<file path="config.mk">
export PLATFORM = ihp-sg13g2
export DESIGN_NAME = alu_op_decoder
export DESIGN_NICKNAME = d
export VERILOG_FILES = /design/src/rtl/alu_op_decoder.sv
export SDC_FILE = /design/constraint.sdc
export NUM_CORES = 1
export LEC_CHECK = 0
export BUFFER_PORTS_ARGS = -buffer_cell sg13g2_buf_4
export CELL_PAD_IN_SITES_DETAIL_PLACEMENT = 0
export CELL_PAD_IN_SITES_GLOBAL_PLACEMENT = 1
export CORE_MARGIN = 20
export CORE_UTILIZATION = 45
export DETAILED_ROUTE_END_ITERATION = 6
export HOLD_SLACK_MARGIN = 0.06
export PLACE_DENSITY_LB_ADDON = 0.15
export SYNTH_ARGS = -nofsm -noshare
export SYNTH_HDL_FRONTEND = slang
export SYNTH_SLANG_ARGS = --single-unit
export TNS_END_PERCENT = 1
</file>
<file path="constraint.sdc">
create_clock -name clk -period 1.7 [get_ports clk]
set_clock_uncertainty 0.05 [all_clocks]
set_input_delay 0.085 -clock clk [delete_from_list [all_inputs] [get_ports clk]]
set_output_delay 0.085 -clock clk [all_outputs]
set_load 0.005 [all_outputs]
</file>
<file path="src/rtl/alu_op_decoder.sv">
`default_nettype none
// ============================================================================
// Module   : alu_op_decoder
// Brief    : Decodes 9-bit instruction words ([8:5] op, [4:3] ra, [2:0] imm)
//            into ALU ops, buffers them in a DEPTH-entry FIFO and issues them
//            downstream over a valid/ready handshake. Handles illegal words,
//            the REST (halt) op and issue/illegal counting.
// Options  : `define ALU_OP_DECODER_TRAP_EN to make an illegal word also
//            trap the decoder until resume_i.
// Revision : 1.0 - initial release
// ============================================================================
module alu_op_decoder #(
    parameter int DEPTH = 2,
    parameter int CNT_W = 16
) (
    input  logic             clk,
    input  logic             reset,
    input  logic             in_valid_i,
    output logic             in_ready_o,
    input  logic [8:0]       inst_i,
    output logic             out_valid_o,
    input  logic             out_ready_i,
    output logic [3:0]       op_o,
    output logic [1:0]       ra_o,
    output logic [2:0]       imm_o,
    input  logic             resume_i,
    output logic             halted_o,
    output logic             illegal_o,
    output logic [CNT_W-1:0] issue_cnt_o,
    output logic [CNT_W-1:0] illegal_cnt_o
);

    localparam int c_PTR_W = (DEPTH > 1) ? $clog2(DEPTH) : 1;

    localparam logic [1:0] c_ST_RUN  = 2'd0;
    localparam logic [1:0] c_ST_HALT = 2'd1;
`ifdef ALU_OP_DECODER_TRAP_EN
    localparam logic [1:0] c_ST_TRAP = 2'd2;
`endif

    localparam logic [3:0] c_OP_TWCMP   = 4'd7;
    localparam logic [3:0] c_OP_REST    = 4'd10;
    localparam logic [3:0] c_OP_MAX_LEG = 4'd10;

    logic [1:0]         r_state;
    logic [8:0]         r_mem [DEPTH];
    logic [c_PTR_W-1:0] r_wrPtr;
    logic [c_PTR_W-1:0] r_rdPtr;
    logic [c_PTR_W:0]   r_count;
    logic               r_illegal;
    logic [CNT_W-1:0]   r_issueCnt;
    logic [CNT_W-1:0]   r_illegalCnt;

    logic       w_full;
    logic       w_empty;
    logic       w_accept;
    logic       w_pop;
    logic       w_push;
    logic       w_legal;
    logic       w_twcmpBad;
    logic [3:0] w_op;
    logic [2:0] w_imm;
    logic [8:0] w_head;

    assign w_op    = inst_i[8:5];
    assign w_imm   = inst_i[2:0];
    assign w_full  = (r_count == (c_PTR_W+1)'(DEPTH));
    assign w_empty = (r_count == '0);

    // TWCMP names a pattern bit position, so only 1..5 are meaningful
    assign w_twcmpBad = (w_op == c_OP_TWCMP) && ((w_imm == 3'd0) || (w_imm > 3'd5));
    assign w_legal    = (w_op <= c_OP_MAX_LEG) && !w_twcmpBad;

    // Ready depends only on registered state: a same-cycle pop never frees a slot
    assign in_ready_o = (r_state == c_ST_RUN) && !w_full;
    assign w_accept   = in_valid_i && in_ready_o;
    assign w_push     = w_accept && w_legal;
    assign w_pop      = !w_empty && out_ready_i;

    assign w_head      = r_mem[r_rdPtr];
    assign out_valid_o = !w_empty;
    // Fields read as zero while the FIFO is empty (including after reset)
    assign op_o        = w_empty ? 4'd0 : w_head[8:5];
    assign ra_o        = w_empty ? 2'd0 : w_head[4:3];
    assign imm_o       = w_empty ? 3'd0 : w_head[2:0];

    assign halted_o      = (r_state != c_ST_RUN);
    assign illegal_o     = r_illegal;
    assign issue_cnt_o   = r_issueCnt;
    assign illegal_cnt_o = r_illegalCnt;

    // FIFO storage: contents need no reset since occupancy gates visibility
    always_ff @(posedge clk) begin
        if (w_push) begin
            r_mem[r_wrPtr] <= inst_i;
        end
    end

    // FIFO pointers and occupancy
    always_ff @(posedge clk) begin
        if (reset) begin
            r_wrPtr <= '0;
            r_rdPtr <= '0;
            r_count <= '0;
        end else begin
            if (w_push) begin
                r_wrPtr <= r_wrPtr + c_PTR_W'(1);
            end
            if (w_pop) begin
                r_rdPtr <= r_rdPtr + c_PTR_W'(1);
            end
            case ({w_push, w_pop})
                2'b10:   r_count <= r_count + (c_PTR_W+1)'(1);
                2'b01:   r_count <= r_count - (c_PTR_W+1)'(1);
                default: r_count <= r_count;
            endcase
        end
    end

    // Run/halt control: REST halts after issue is queued, resume_i restarts
    always_ff @(posedge clk) begin
        if (reset) begin
            r_state <= c_ST_RUN;
        end else begin
            case (r_state)
                c_ST_RUN: begin
                    if (w_push && (w_op == c_OP_REST)) begin
                        r_state <= c_ST_HALT;
                    end
`ifdef ALU_OP_DECODER_TRAP_EN
                    else if (w_accept && !w_legal) begin
                        r_state <= c_ST_TRAP;
                    end
`endif
                end
                c_ST_HALT: begin
                    if (resume_i) begin
                        r_state <= c_ST_RUN;
                    end
                end
`ifdef ALU_OP_DECODER_TRAP_EN
                c_ST_TRAP: begin
                    if (resume_i) begin
                        r_state <= c_ST_RUN;
                    end
                end
`endif
                default: r_state <= c_ST_RUN;
            endcase
        end
    end

    // Illegal pulse and wrapping issue/illegal counters
    always_ff @(posedge clk) begin
        if (reset) begin
            r_illegal    <= 1'b0;
            r_issueCnt   <= '0;
            r_illegalCnt <= '0;
        end else begin
            r_illegal <= w_accept && !w_legal;
            if (w_pop) begin
                r_issueCnt <= r_issueCnt + CNT_W'(1);
            end
            if (w_accept && !w_legal) begin
                r_illegalCnt <= r_illegalCnt + CNT_W'(1);
            end
        end
    end

endmodule
`default_nettype wire

</file>
* Word level (Yosys, flattened, before mapping)
Memory sizes are Yosys's and may differ from the RTL's. A register that Yosys moved wholly into a read port is not among the register bits.
Cells that the tools add are included.
W data, S select, Z words.
** Storage, ports and cells
- Flip-flop bits (word level) :: 39
- RAM bits :: 18
- Bits in latches :: 0
- Bits in read-only memories :: 0
- Memories :: 1
** Operators by class
- Add/subtract/negate cells :: 6
- Eq/ne operators :: 8
- Multiply operators :: 0
- Divide/modulo/power cells :: 0
- $lt $le $gt $ge :: 2
- Reductions and logical operators :: 19
- Shifts and indexed selects :: 0
- Mux-type cells :: 11
- Bitwise operators :: 0
** Memory list
- r_mem :: depth 2, bits a word 9, rd ports 1, clocked after memory_dff 1, write ports 1, line 46 : logic [8:0] r_mem [DEPTH];
** Operator list (number)
- $add A16 B1 Y16 const B :: 2
- $logic_and A1 B1 Y1 :: 8
- $pmux W2 S2 :: 2
- $mux W2 :: 3
- $eq A2 B1 Y1 const B :: 2
- $eq A2 B2 Y1 const B :: 2
- $eq A4 B3 Y1 const B :: 1
- $eq A4 B4 Y1 const B :: 1
- $le A4 B4 Y1 const B :: 1
- $logic_not A1 Y1 :: 4
- $logic_not A2 Y1 :: 2
- $mux W1 :: 4
- $mux W4 :: 1
- $reduce_bool A2 Y1 :: 2
- $gt A3 B3 Y1 const B :: 1
- $logic_not A3 Y1 :: 1
- $mux W3 :: 1
- $add A1 B1 Y1 const B :: 2
- $add A2 B1 Y2 const B :: 1
- $ne A2 B1 Y1 const B :: 1
- $ne A2 B2 Y1 const B :: 1
- $reduce_and A2 Y1 :: 1
- $sub A2 B1 Y2 const B :: 1
- $logic_or A1 B1 Y1 :: 1

* Longest topological paths before layout
Gate-level depths: netlist (run 1).
- Depth in word-level cells :: 9
- Depth in mapped cells :: 7
- Depth with buffers taken out :: 5

* Worst setup path before layout (run 1)
Ideal clock, no wire load.
- Path kind :: register to register
- Start :: register r_illegalCnt[0] (netlist: illegal_cnt_o[0])
- End :: register r_illegalCnt[12] (netlist: illegal_cnt_o[12])
- Buffers on the path :: 0
- Path slack :: 469 ps
- Cell stages (with the launch flop) :: 6
- Setup time :: 122 ps
- Clock period less this slack :: 1231 ps
- Arrival :: 1060 ps
- Data required time :: 1528 ps
- Cell sequence :: dfrbpq_1 > nand4_1 > nor2_2 > nand2_1 > nor3_1 > mux2_1
** On the way
- Word-level cells in the longest chain between the ends :: 1
** RTL lines
- start: declaration :: line 52 : logic [CNT_W-1:0] r_illegalCnt;
- start signal: assignment :: line 165 : r_illegalCnt <= r_illegalCnt + CNT_W'(1);
- $add A16 B1 Y16 :: line 165
Every way passes these cells.
A chain may end at the register's enable or synchronous reset.

* Final worst setup path (run 1)
- Start :: register r_count[1]
- End :: register r_state[0]
** On the way
- Word-level cells in the longest chain between the ends :: 8
** RTL lines
- start: declaration :: line 49 : logic [c_PTR_W:0] r_count;
- start signal: assignment :: line 113 : 2'b10: r_count <= r_count + (c_PTR_W+1)'(1);
- start signal: assignment :: line 114 : 2'b01: r_count <= r_count - (c_PTR_W+1)'(1);
- start signal: assignment :: line 115 : default: r_count <= r_count;
- $eq A2 B2 Y1 :: line 67 : assign w_full = (r_count == (c_PTR_W+1)'(DEPTH));
- $logic_not A1 Y1 :: line 75 : assign in_ready_o = (r_state == c_ST_RUN) && !w_full;
- $logic_and A1 B1 Y1 :: line 75
- $logic_and A1 B1 Y1 :: line 76 : assign w_accept = in_valid_i && in_ready_o;
- $logic_and A1 B1 Y1 :: line 77 : assign w_push = w_accept && w_legal;
- $logic_and A1 B1 Y1 :: line 127 : if (w_push && (w_op == c_OP_REST)) begin
- $ne A2 B1 Y1 (no source line)
- $reduce_and A2 Y1 (no source line)
- end signal: assignment :: line 123 : r_state <= c_ST_RUN;
- end signal: assignment :: line 128 : r_state <= c_ST_HALT;
- end signal: assignment :: line 138 : r_state <= c_ST_RUN;
- end: declaration :: line 45 : logic [1:0] r_state;
Every way passes these cells.

==> results of run 1 <==
-- per-stage QoR --
stage	area [µm²]	util (%)	hold slack [ns]	cells
global route	7060	64.9	0.130	444
CTS	7060	64.9	0.108	444
finish	7060	64.9	0.118	444
global placement	6420	59.0	0.237	407
floorplan	5540	-	0.146	340
detailed placement	6420	59.0	0.238	407
-- sequential cells by signal (all words and copies together) (netlist names), named ones only --
name,flops
illegal_cnt_o,16
illegal_o,1
issue_cnt_o,16
r_count,2
r_mem,18
r_rdPtr,1
r_state,1
r_wrPtr,1
-- critical path, delay by kind of cell, from the launching register on --
family / cells / cell delay [ns]
buffers and inverters: 2 / 0.78
AND/OR/NAND/NOR: 3 / 0.34
flip-flops: 1 / 0.21
AO/OA/AOI/OAI: 1 / 0.07
-- routing by layer --
| layer | wire length [µm] | part of all wire, % | up-vias |
|---|---|---|---|
| Metal1 | - | - | 1270 |
| Metal2 | 5420 | 59 | 958 |
| Metal5 | 0 | 0 | - |
| Metal4 | 61 | 0.66 | 0 |
| Metal3 | 3730 | 40 | 23 |
-- final timing paths --
| check | to | cells after the start |
|---|---|---|
| max reg2reg | r_state[0] | 6 |
| min | illegal_cnt_o[8] | 6 |
| max | r_state[0] | 6 |
| min reg2reg | r_wrPtr | 2 |
-- cell type report --
cell class	count	area, µm²	area share [%]
Sequential cell	57	2790	39.5
Inverter	11	59.9	0.848
Timing Repair Buffer	91	1200	17.0
Clock inverter	7	38.1	0.540
Multi-Input combinational cell	204	2170	30.7
Clock buffer	17	392	5.55
Tie cell	57	414	5.86
-- repair_timing --
item / 4_1_cts / 5_1_grt
endpoints found under the setup margin: 0 / 0
gates resized for setup: 0 / 0
hold buffers: 13 / 0
endpoints found under the hold margin: 41 / 0
-- cell usage in the layout (no fill, tap or decap), types with 2 or more instances in the layout --
master,n
dlygate4sd3_1,13
a21o_1,2
and2_1,6
buf_4,59
a21oi_1,25
or3_1,7
o21ai_1,13
or2_1,2
tiehi,57
nand3b_1,3
dfrbpq_1,57
inv_1,18
nor3_1,3
nand3_1,11
nand2_1,23
buf_8,16
nor2_1,33
nor2b_1,3
and3_1,2
xnor2_1,8
nand2b_1,13
nand4_1,10
nor4_2,2
xor2_1,12
mux2_1,22
buf_1,20
-- where the power goes --
| group | switching [mW] | internal (mW) |
|---|---|---|
| logic | 0.167 | 0.224 |
| clock network | 0.393 | 0.720 |
| registers | 0.0593 | 2.02 |
| total | 0.619 | 2.96 |
-- cell families (layout without fill, tap and decap cells) --
group           count (synthesis)  in the layout  synth area share [%]
xor+xnor                       20             20                  5.66
compound gates                 41             41                  7.50
mux                            22             22                  7.78
other cells                     1             57                 0.141
simple gates                  121            121                  21.3
flops                          57             57                  54.4
buf+inv                        22            126                  3.22
==> impl_metrics.py, run 1 <==
metrics = {
    "logic_synthesis": {
        "seq_area_frac_synth_pct": 54.4,
        "yosys.area.top_type": "dfrbpq_1",
        "yosys_warnings": 1,
        "ys_seq_elements": 57,
        "yosys.cell_types.count": 29,
        "synth_cells": 284,
        "synth_top_area_share_pct": 54.4,
        "synth.most_common_cell": "dfrbpq_1",
        "yosys-top-cells-area": "dfrbpq_1 54%, mux2_1 7.8%, nor2_1 4.7%, a21oi_1 4.4%, xor2_1 3.4%",
        "synth_top_cells_by_count": "57 x dfrbpq_1, 33 x nor2_1, 25 x a21oi_1",
        "synth.cell_area_mm2": 0.00513,
        "synthFlopType": "dfrbpq_1",
        "synth.avg_cell_area_um2": 18.1,
    },
    "global_route": {
        "grtUsagemetal4_pct": 0,
        "grt_pass1_wl_mm": 14.5,
        "grt_antenna_before_repair": 0,
        "grt-ovfl-total": 0,
        "grt_pass1_vias": 2343,
        "groute.layer.metal3.usage_pct": 8.90,
        "grt_max_degree": 17,
        "grt_busiest_layer": "Metal2",
        "track_usage_pct": 6.12,
        "grtUsagemetal2_pct": 16.5,
    },
    "critical_path": {
        "crit_path_frequent_cell": "dlygate4sd3_1",
        "cp_max_fo": 6,
        "arrival_ns": 1.71,
        "worstPathCellList": "nor2b_1 -> nor2_1 -> nand4_1 -> dlygate4sd3_1 -> a21oi_1 -> dlygate4sd3_1",
        "endpoint_kind": "flip-flop",
        "worstPathRequired_ns": 1.86,
        "r2r_slack_ns": 0.15,
        "critPathKind": "flip-flop to flip-flop",
        "r2r_start": "r_count[1]",
        "crit_path_top_delay_cell": "dlygate4sd3_1",
        "cp_slowest_stage_delay_ns": 0.40,
        "critPathLaunch": "r_count[1]",
        "startpoint_type": "flip-flop",
    },
    "clock_network": {
        "numCtsBuffers": 17,
        "tritoncts": "done",
        "cts_root_buffer": "buf_4",
        "clock_latency_ns": 0.33,
        "post-cts-setup-buffer-count": 0,
        "cts_max_level": 4,
        "cts.sinks": 57,
        "cts.clk_slew.worst_paths_ns": 0.03,
        "clockBufferDepth": 2,
    },
    "detailed_routing": {
        "via_count": 2251,
        "first_pass_iters": 4,
        "ant_nets": 0,
        "wl_per_cell_um": 20.7,
        "totalWireLength_mm": 9.21,
        "drt_iter0_drc": 118,
        "drcViolationCount": 0,
        "viasPerCell": 5.07,
    },
    "power": {
        "power_density_mw_per_mm2": 507,
        "power_mw": 3.58,
        "power.leakage_nw": 281,
        "ir_drop_uv": 4340,
    },
    "worst_hold_path": {
        "hp-class": "input port to flip-flop",
        "hold_start": "in_valid_i",
    },
    "timing": {
        "max_freq_mhz": 645,
        "finalSetupViolCount": 0,
        "max_slew_margin_pct": 91.5,
        "drv_fanout": 1,
        "post-route-period-util_pct": 91.2,
        "setup_slack_ns": 0.149,
        "rsz0062_at_grt": "false",
        "worst_pin_slew_ns": 0.214,
        "setup-tns-final_ns": 0,
        "hold_viol": 0,
        "slew_violations": 0,
        "post-route-min-period_ns": 1.55,
    },
    "final_layout": {
        "fillers": 565,
        "drive_gt1_share_pct": 17.8,
        "syn2layout_area_growth_pct": 37.6,
        "diodes": 0,
        "layout.nets": 453,
    },
    "placement": {
        "pre_cts_ws_ns": 0.299,
        "dpl.hpwl_mm": 6.95,
        "place_congestion": 0.508,
        "io_buffer_count": 58,
    },
    "run_status": {
        "outcome": "finished, violations left",
        "violations": "max-fanout violations",
    },
    "die": {
        "coreArea_mm2": 0.0109,
        "fp.dieH_um": 147,
        "die_area_mm2": 0.0215,
        "initial_core_util_pct": 47.2,
        "fp.dieW_um": 147,
        "well_tap_count": 0,
        "ios": 59,
        "rows": 27,
    },
    "flow_run": {
        "maxCapViolations": 0,
    },
}
Note: power is estimated with default switching activity, not from simulation.
==> run 2: changes to the inputs <==
CORE_UTILIZATION = 48   (was 45)
clock period = 1.9 ns   (was 1.7 ns; I/O delays follow)
==> run 2 against run 1 <==
  * Via count is 0.67% lower
  * Critical endpoint is now r_mem[0][3]
  * Clock power fell by 10%
  * Final cell count is 0.68% lower
  * Critical path depth is 2 higher
  * The run still ends with max-fanout violations unresolved
  * Non-clock buffer count decreased by 3
  * Core utilization rose by 4.5 points
  * Largest cell class unchanged
  * First-iteration DRC count increased by 6.8%
  * Combinational power is 10% lower
  * Setup slack gained 0.24 ns
  * Critical path type is now input port to flip-flop
==> impl_metrics.py, run 2 (synthesis gave the netlist of run 1 again) <==
metrics = {
    "run_status": {
        "outcome": "finished, violations left",
        "violations": "max-fanout violations",
    },
    "clock_network": {
        "tritoncts": "done",
        "clock_latency_ns": 0.33,
        "cts.sinks": 57,
        "cts_max_level": 4,
        "cts_root_buffer": "buf_4",
        "numCtsBuffers": 17,
        "cts.clk_slew.worst_paths_ns": 0.03,
        "clockBufferDepth": 2,
    },
    "detailed_routing": {
        "wl_metal2_mm": 5.34,
        "totalWireLength_mm": 9.25,
        "wl_metal4_um": 67,
        "via_count": 2236,
        "ant_nets": 0,
        "top_layer_used": "Metal5",
        "wl_per_cell_um": 21.0,
        "drcViolationCount": 0,
        "route.metal3.wl_mm": 3.84,
        "first_pass_iters": 4,
        "viasPerCell": 5.07,
        "drt_iter0_drc": 126,
    },
    "worst_hold_path": {
        "hp-class": "input port to flip-flop",
        "min_path_cells": 6,
    },
    "die": {
        "fp.dieH_um": 143,
        "die_area_mm2": 0.0206,
        "fp.dieW_um": 143,
        "ios": 59,
        "well_tap_count": 0,
        "initial_core_util_pct": 50.6,
        "coreArea_mm2": 0.0101,
        "rows": 26,
    },
    "timing": {
        "finalSetupViolCount": 0,
        "worst_pin_slew_ns": 0.362,
        "setup_slack_ns": 0.389,
        "post-route-period-util_pct": 79.5,
        "drv_fanout": 1,
        "rsz0062_at_grt": "false",
        "max_slew_margin_pct": 85.6,
        "post-route-min-period_ns": 1.51,
        "max_freq_mhz": 662,
        "setup-tns-final_ns": 0,
        "hold_viol": 0,
        "slew_violations": 0,
    },
    "placement": {
        "io_buffer_count": 58,
        "place_congestion": 0.514,
        "place_inst": 404,
        "pre_cts_ws_ns": 0.465,
        "placed_area_mm2": 0.00640,
        "dpl.hpwl_mm": 7.04,
    },
    "global_route": {
        "grt_pass1_wl_mm": 14.9,
        "grt_antenna_before_repair": 0,
        "track_usage_pct": 6.59,
        "grt-ovfl-total": 0,
        "grt_pass1_vias": 2366,
        "grt_max_degree": 17,
    },
    "critical_path": {
        "critPathKind": "input port to flip-flop",
        "reg2reg_depth": 5,
        "r2r_slack_ns": 0.49,
        "arrival_ns": 1.67,
        "cp_max_fo": 6,
        "endpoint_kind": "flip-flop",
        "worstPathRequired_ns": 2.06,
        "startpoint_type": "input port",
    },
    "final_layout": {
        "fillers": 499,
        "largest_register_ffs": 18,
        "diodes": 0,
        "syn2layout_area_growth_pct": 37.2,
        "layout_common_cells": "59 x buf_4, 57 x dfrbpq_1, 57 x tiehi",
        "final_area_mm2": 0.00704,
        "multiInputGateArea_mm2": 0.00217,
        "drive_gt1_share_pct": 17.9,
        "regArea_mm2": 0.00279,
        "mostFrequentLayoutCell": "buf_4",
        "regMostFlops": "r_mem",
        "layoutNonFillerInstCount": 441,
        "layout.nets": 450,
    },
    "power": {
        "power.leakage_nw": 238,
        "power_density_mw_per_mm2": 455,
        "ir_drop_uv": 4190,
    },
    "flow_run": {
        "maxCapViolations": 0,
    },
}
[run 2: cell types whose count changed in the layout (fill, tap and decap cells not counted)]
cell	delta
buf_1	-3
[run 2: per-layer routing]
| metal | up-vias | track usage, % |
|---|---|---|
| Metal1 | 1266 | - |
| Metal2 | 954 | 17.6 |
| Metal3 | 14 | 9.74 |
| Metal4 | 2 | 0 |
| Metal5 | - | 0 |
[run 2: final timing paths]
check / start / to
setup reg to reg: illegal_cnt_o[0] / illegal_cnt_o[12]
setup / recovery: inst_i[2] / r_mem[0][3]
hold reg to reg: r_wrPtr / r_wrPtr
hold / removal: in_valid_i / illegal_cnt_o[14]
[run 2: cell type report]
type / count / share of cell area, %
multi-input combinational: 204 / 30.8
inverter: 11 / 0.851
clock buffer: 17 / 5.57
timing repair buffer: 88 / 16.7
tie: 57 / 5.88
clock inverter: 7 / 0.541
sequential: 57 / 39.7
[run 2: critical path, stage by stage]
cell	delay (ns)
dlygate4sd3_1	0.37
buf_4	0.09
and2_1	0.07
o21ai_1	0.18
nand3_1	0.24
nand2b_1	0.27
buf_1	0.19
mux2_1	0.16
[run 2: what timing repair did]
action                                 in CTS  in global routing
setup buffers                               0                  0
endpoints found under the hold margin      30                  0
gates resized for setup                     0                  0
hold buffers                               13                  0
[run 2: where the power goes]
part | internal (mW) | switching (mW)
combinational | 0.201 | 0.150
clock | 0.644 | 0.350
sequential | 1.81 | 0.0550
[run 2: metrics by stage]
step                      util (%)  total power, mW  hold WS, ns
after detailed placement      63.1             2.21        0.194
after global placement        63.1             2.20        0.196
after global routing          69.4             3.33        0.107
after floorplan                  -             2.07        0.156
final                         69.4             3.21       0.0988
after CTS                     69.4             3.23       0.0966
==> run 3: changes to the inputs <==
CORE_UTILIZATION = 40   (was 48)
clock period = 1.2 ns   (was 1.9 ns; I/O delays follow)
==> run 3 against run 2 <==
  * The run still ends with max-fanout violations unresolved
  * Core utilization fell by 8.9 points
  * Final area is 6.3% higher
  * Global-route usage down 0.49 points
  * Combinational power increased by 71%
  * Sequential power is 59% higher
  * Power grew 63%
  * Routed wire length grew 6.4%
  * First-iteration DRC count is 26% lower
  * Final cell count increased by 10%
  * Sequential share of layout area shrank 2.2 points
  * Clock power is 70% higher
  * Via count grew 7.2%
  * Largest cell class unchanged
  * Highest routed layer is now Metal4
==> impl_metrics.py, run 3 (synthesis gave the netlist of run 1 again) <==
metrics = {
    "die": {
        "coreArea_mm2": 0.0124,
        "rows": 29,
        "fp.dieH_um": 153,
        "die_area_mm2": 0.0235,
        "well_tap_count": 0,
        "fp.dieW_um": 153,
        "initial_core_util_pct": 41.5,
        "ios": 59,
    },
    "global_route": {
        "grtUsagemetal4_pct": 0,
        "track_usage_pct": 6.10,
        "grt_pass1_wl_mm": 16.2,
        "grt-ovfl-total": 0,
        "grt_antenna_before_repair": 0,
        "groute.layer.metal3.usage_pct": 8.93,
        "grt_pass1_vias": 2611,
        "grtUsagemetal2_pct": 16.4,
        "grt_max_degree": 17,
        "grt_busiest_layer": "Metal2",
    },
    "detailed_routing": {
        "via_count": 2398,
        "drt_iter0_drc": 93,
        "viasPerCell": 4.93,
        "wl_metal2_mm": 5.69,
        "wl_metal4_um": 111,
        "wl_per_cell_um": 20.3,
        "first_pass_iters": 4,
        "drcViolationCount": 0,
        "route.metal3.wl_mm": 4.04,
        "totalWireLength_mm": 9.85,
        "ant_nets": 0,
    },
    "clock_network": {
        "tritoncts": "done",
        "clock_latency_ns": 0.33,
        "cts.clk_slew.worst_paths_ns": 0.03,
        "cts_root_buffer": "buf_4",
        "numCtsBuffers": 17,
        "cts_max_level": 4,
        "clockBufferDepth": 2,
        "cts.sinks": 57,
    },
    "placement": {
        "placed_area_mm2": 0.00673,
        "place_inst": 440,
        "place_congestion": 0.504,
        "pre_cts_ws_ns": 0.0354,
        "io_buffer_count": 58,
        "dpl.hpwl_mm": 7.67,
    },
    "final_layout": {
        "layout_common_cells": "60 x buf_4, 57 x tiehi, 52 x dfrbpq_1",
        "final_area_mm2": 0.00749,
        "layoutNonFillerInstCount": 486,
        "diodes": 0,
        "mostFrequentLayoutCell": "buf_4",
        "syn2layout_area_growth_pct": 45.9,
        "drive_gt1_share_pct": 20.8,
        "regMostFlops": "r_mem",
        "largest_register_ffs": 18,
        "layout.nets": 487,
    },
    "timing": {
        "finalSetupViolCount": 0,
        "drv_fanout": 1,
        "timing.hold.ws_ns": 0.211,
        "setup_slack_ns": 0.0460,
        "post-route-min-period_ns": 1.15,
        "rsz0062_at_grt": "true",
        "max_freq_mhz": 867,
        "max_slew_margin_pct": 92.4,
        "worst_pin_slew_ns": 0.191,
        "hold_viol": 0,
        "post-route-period-util_pct": 96.2,
        "slew_violations": 0,
    },
    "critical_path": {
        "r2r_start": "issue_cnt_o[4]",
        "reg2reg_depth": 7,
        "critPathKind": "input port to flip-flop",
        "endpoint_kind": "flip-flop",
        "cp_max_fo": 8,
        "arrival_ns": 1.31,
        "r2r_slack_ns": 0.05,
        "worstReg2RegEnd": "issue_cnt_o[8]",
        "startpoint_type": "input port",
        "worstPathRequired_ns": 1.36,
    },
    "worst_hold_path": {
        "min_path_cells": 3,
        "hold_start": "reset",
        "hold_end": "illegal_cnt_o[10]",
        "hp-class": "input port to flip-flop",
    },
    "power": {
        "power_density_mw_per_mm2": 699,
        "power.leakage_nw": 350,
        "power_mw": 5.23,
        "ir_drop_uv": 6260,
    },
    "run_status": {
        "outcome": "finished, violations left",
        "violations": "max-fanout violations",
    },
    "flow_run": {
        "maxCapViolations": 0,
    },
}
## run 3: worst max-delay path by stage
| stage | start | endpoint | slack [ns] | depth (start not counted) |
|---|---|---|---|---|
| 2_1_floorplan | illegal_cnt_o[0] | illegal_cnt_o[11] | 0.001 | 5 |
| 3_3_place_gp | r_count[0] | illegal_cnt_o[3] | 0.05 | 6 |
| 3_5_place_dp | r_state[0] | illegal_cnt_o[3] | 0.04 | 6 |
| 4_1_cts | inst_i[1] | illegal_cnt_o[3] | 0.006 | 8 |
| 5_1_grt | issue_cnt_o[4] | issue_cnt_o[11] | -0.05 | 7 |
| 6_report | inst_i[1] | r_mem[1][1] | 0.05 | 8 |
## run 3: critical path, stage by stage
cell and delay, ns:
dlygate4sd3_1 0.37, buf_4 0.09, and2_1 0.07, o21ai_1 0.14
nand3_1 0.17, or2_1 0.17, buf_8 0.11, mux2_1 0.14
## run 3: stage by stage
step | utilization, % | TNS, ns
4_1_cts | 60.1 | 0
3_3_place_gp | 54.4 | 0
6_report | 60.5 | 0
5_1_grt | 60.5 | -0.664
2_1_floorplan | - | 0
3_5_place_dp | 54.4 | 0
## run 3: cell type report
cell class	count	area, µm²
Fill cell	681	4880
Sequential cell	57	2800
Multi-Input combinational cell	204	2190
Timing Repair Buffer	125	1530
Clock buffer	25	450
Tie cell	57	414
Inverter	11	59.9
Clock inverter	7	38.1
## run 3: routing by layer
layer / vias up / share of wire (%)
Metal1: 1355 / -
Metal2: 1031 / 58
Metal3: 12 / 41
Metal4: 0 / 1.1
Metal5: - / 0
## run 3: power by group
group | internal, mW | switching [mW] | total [mW]
logic | 0.349 | 0.250 | 0.599
registers | 2.86 | 0.0843 | 2.95
clock network | 1.09 | 0.591 | 1.69
## run 3: repair_timing
item | in CTS | in global routing
setup buffers | 0 | 1
hold buffers | 13 | 0
setup endpoints to repair | 0 | 45
hold endpoints to repair | 32 | 0
resized for setup | 0 | 11
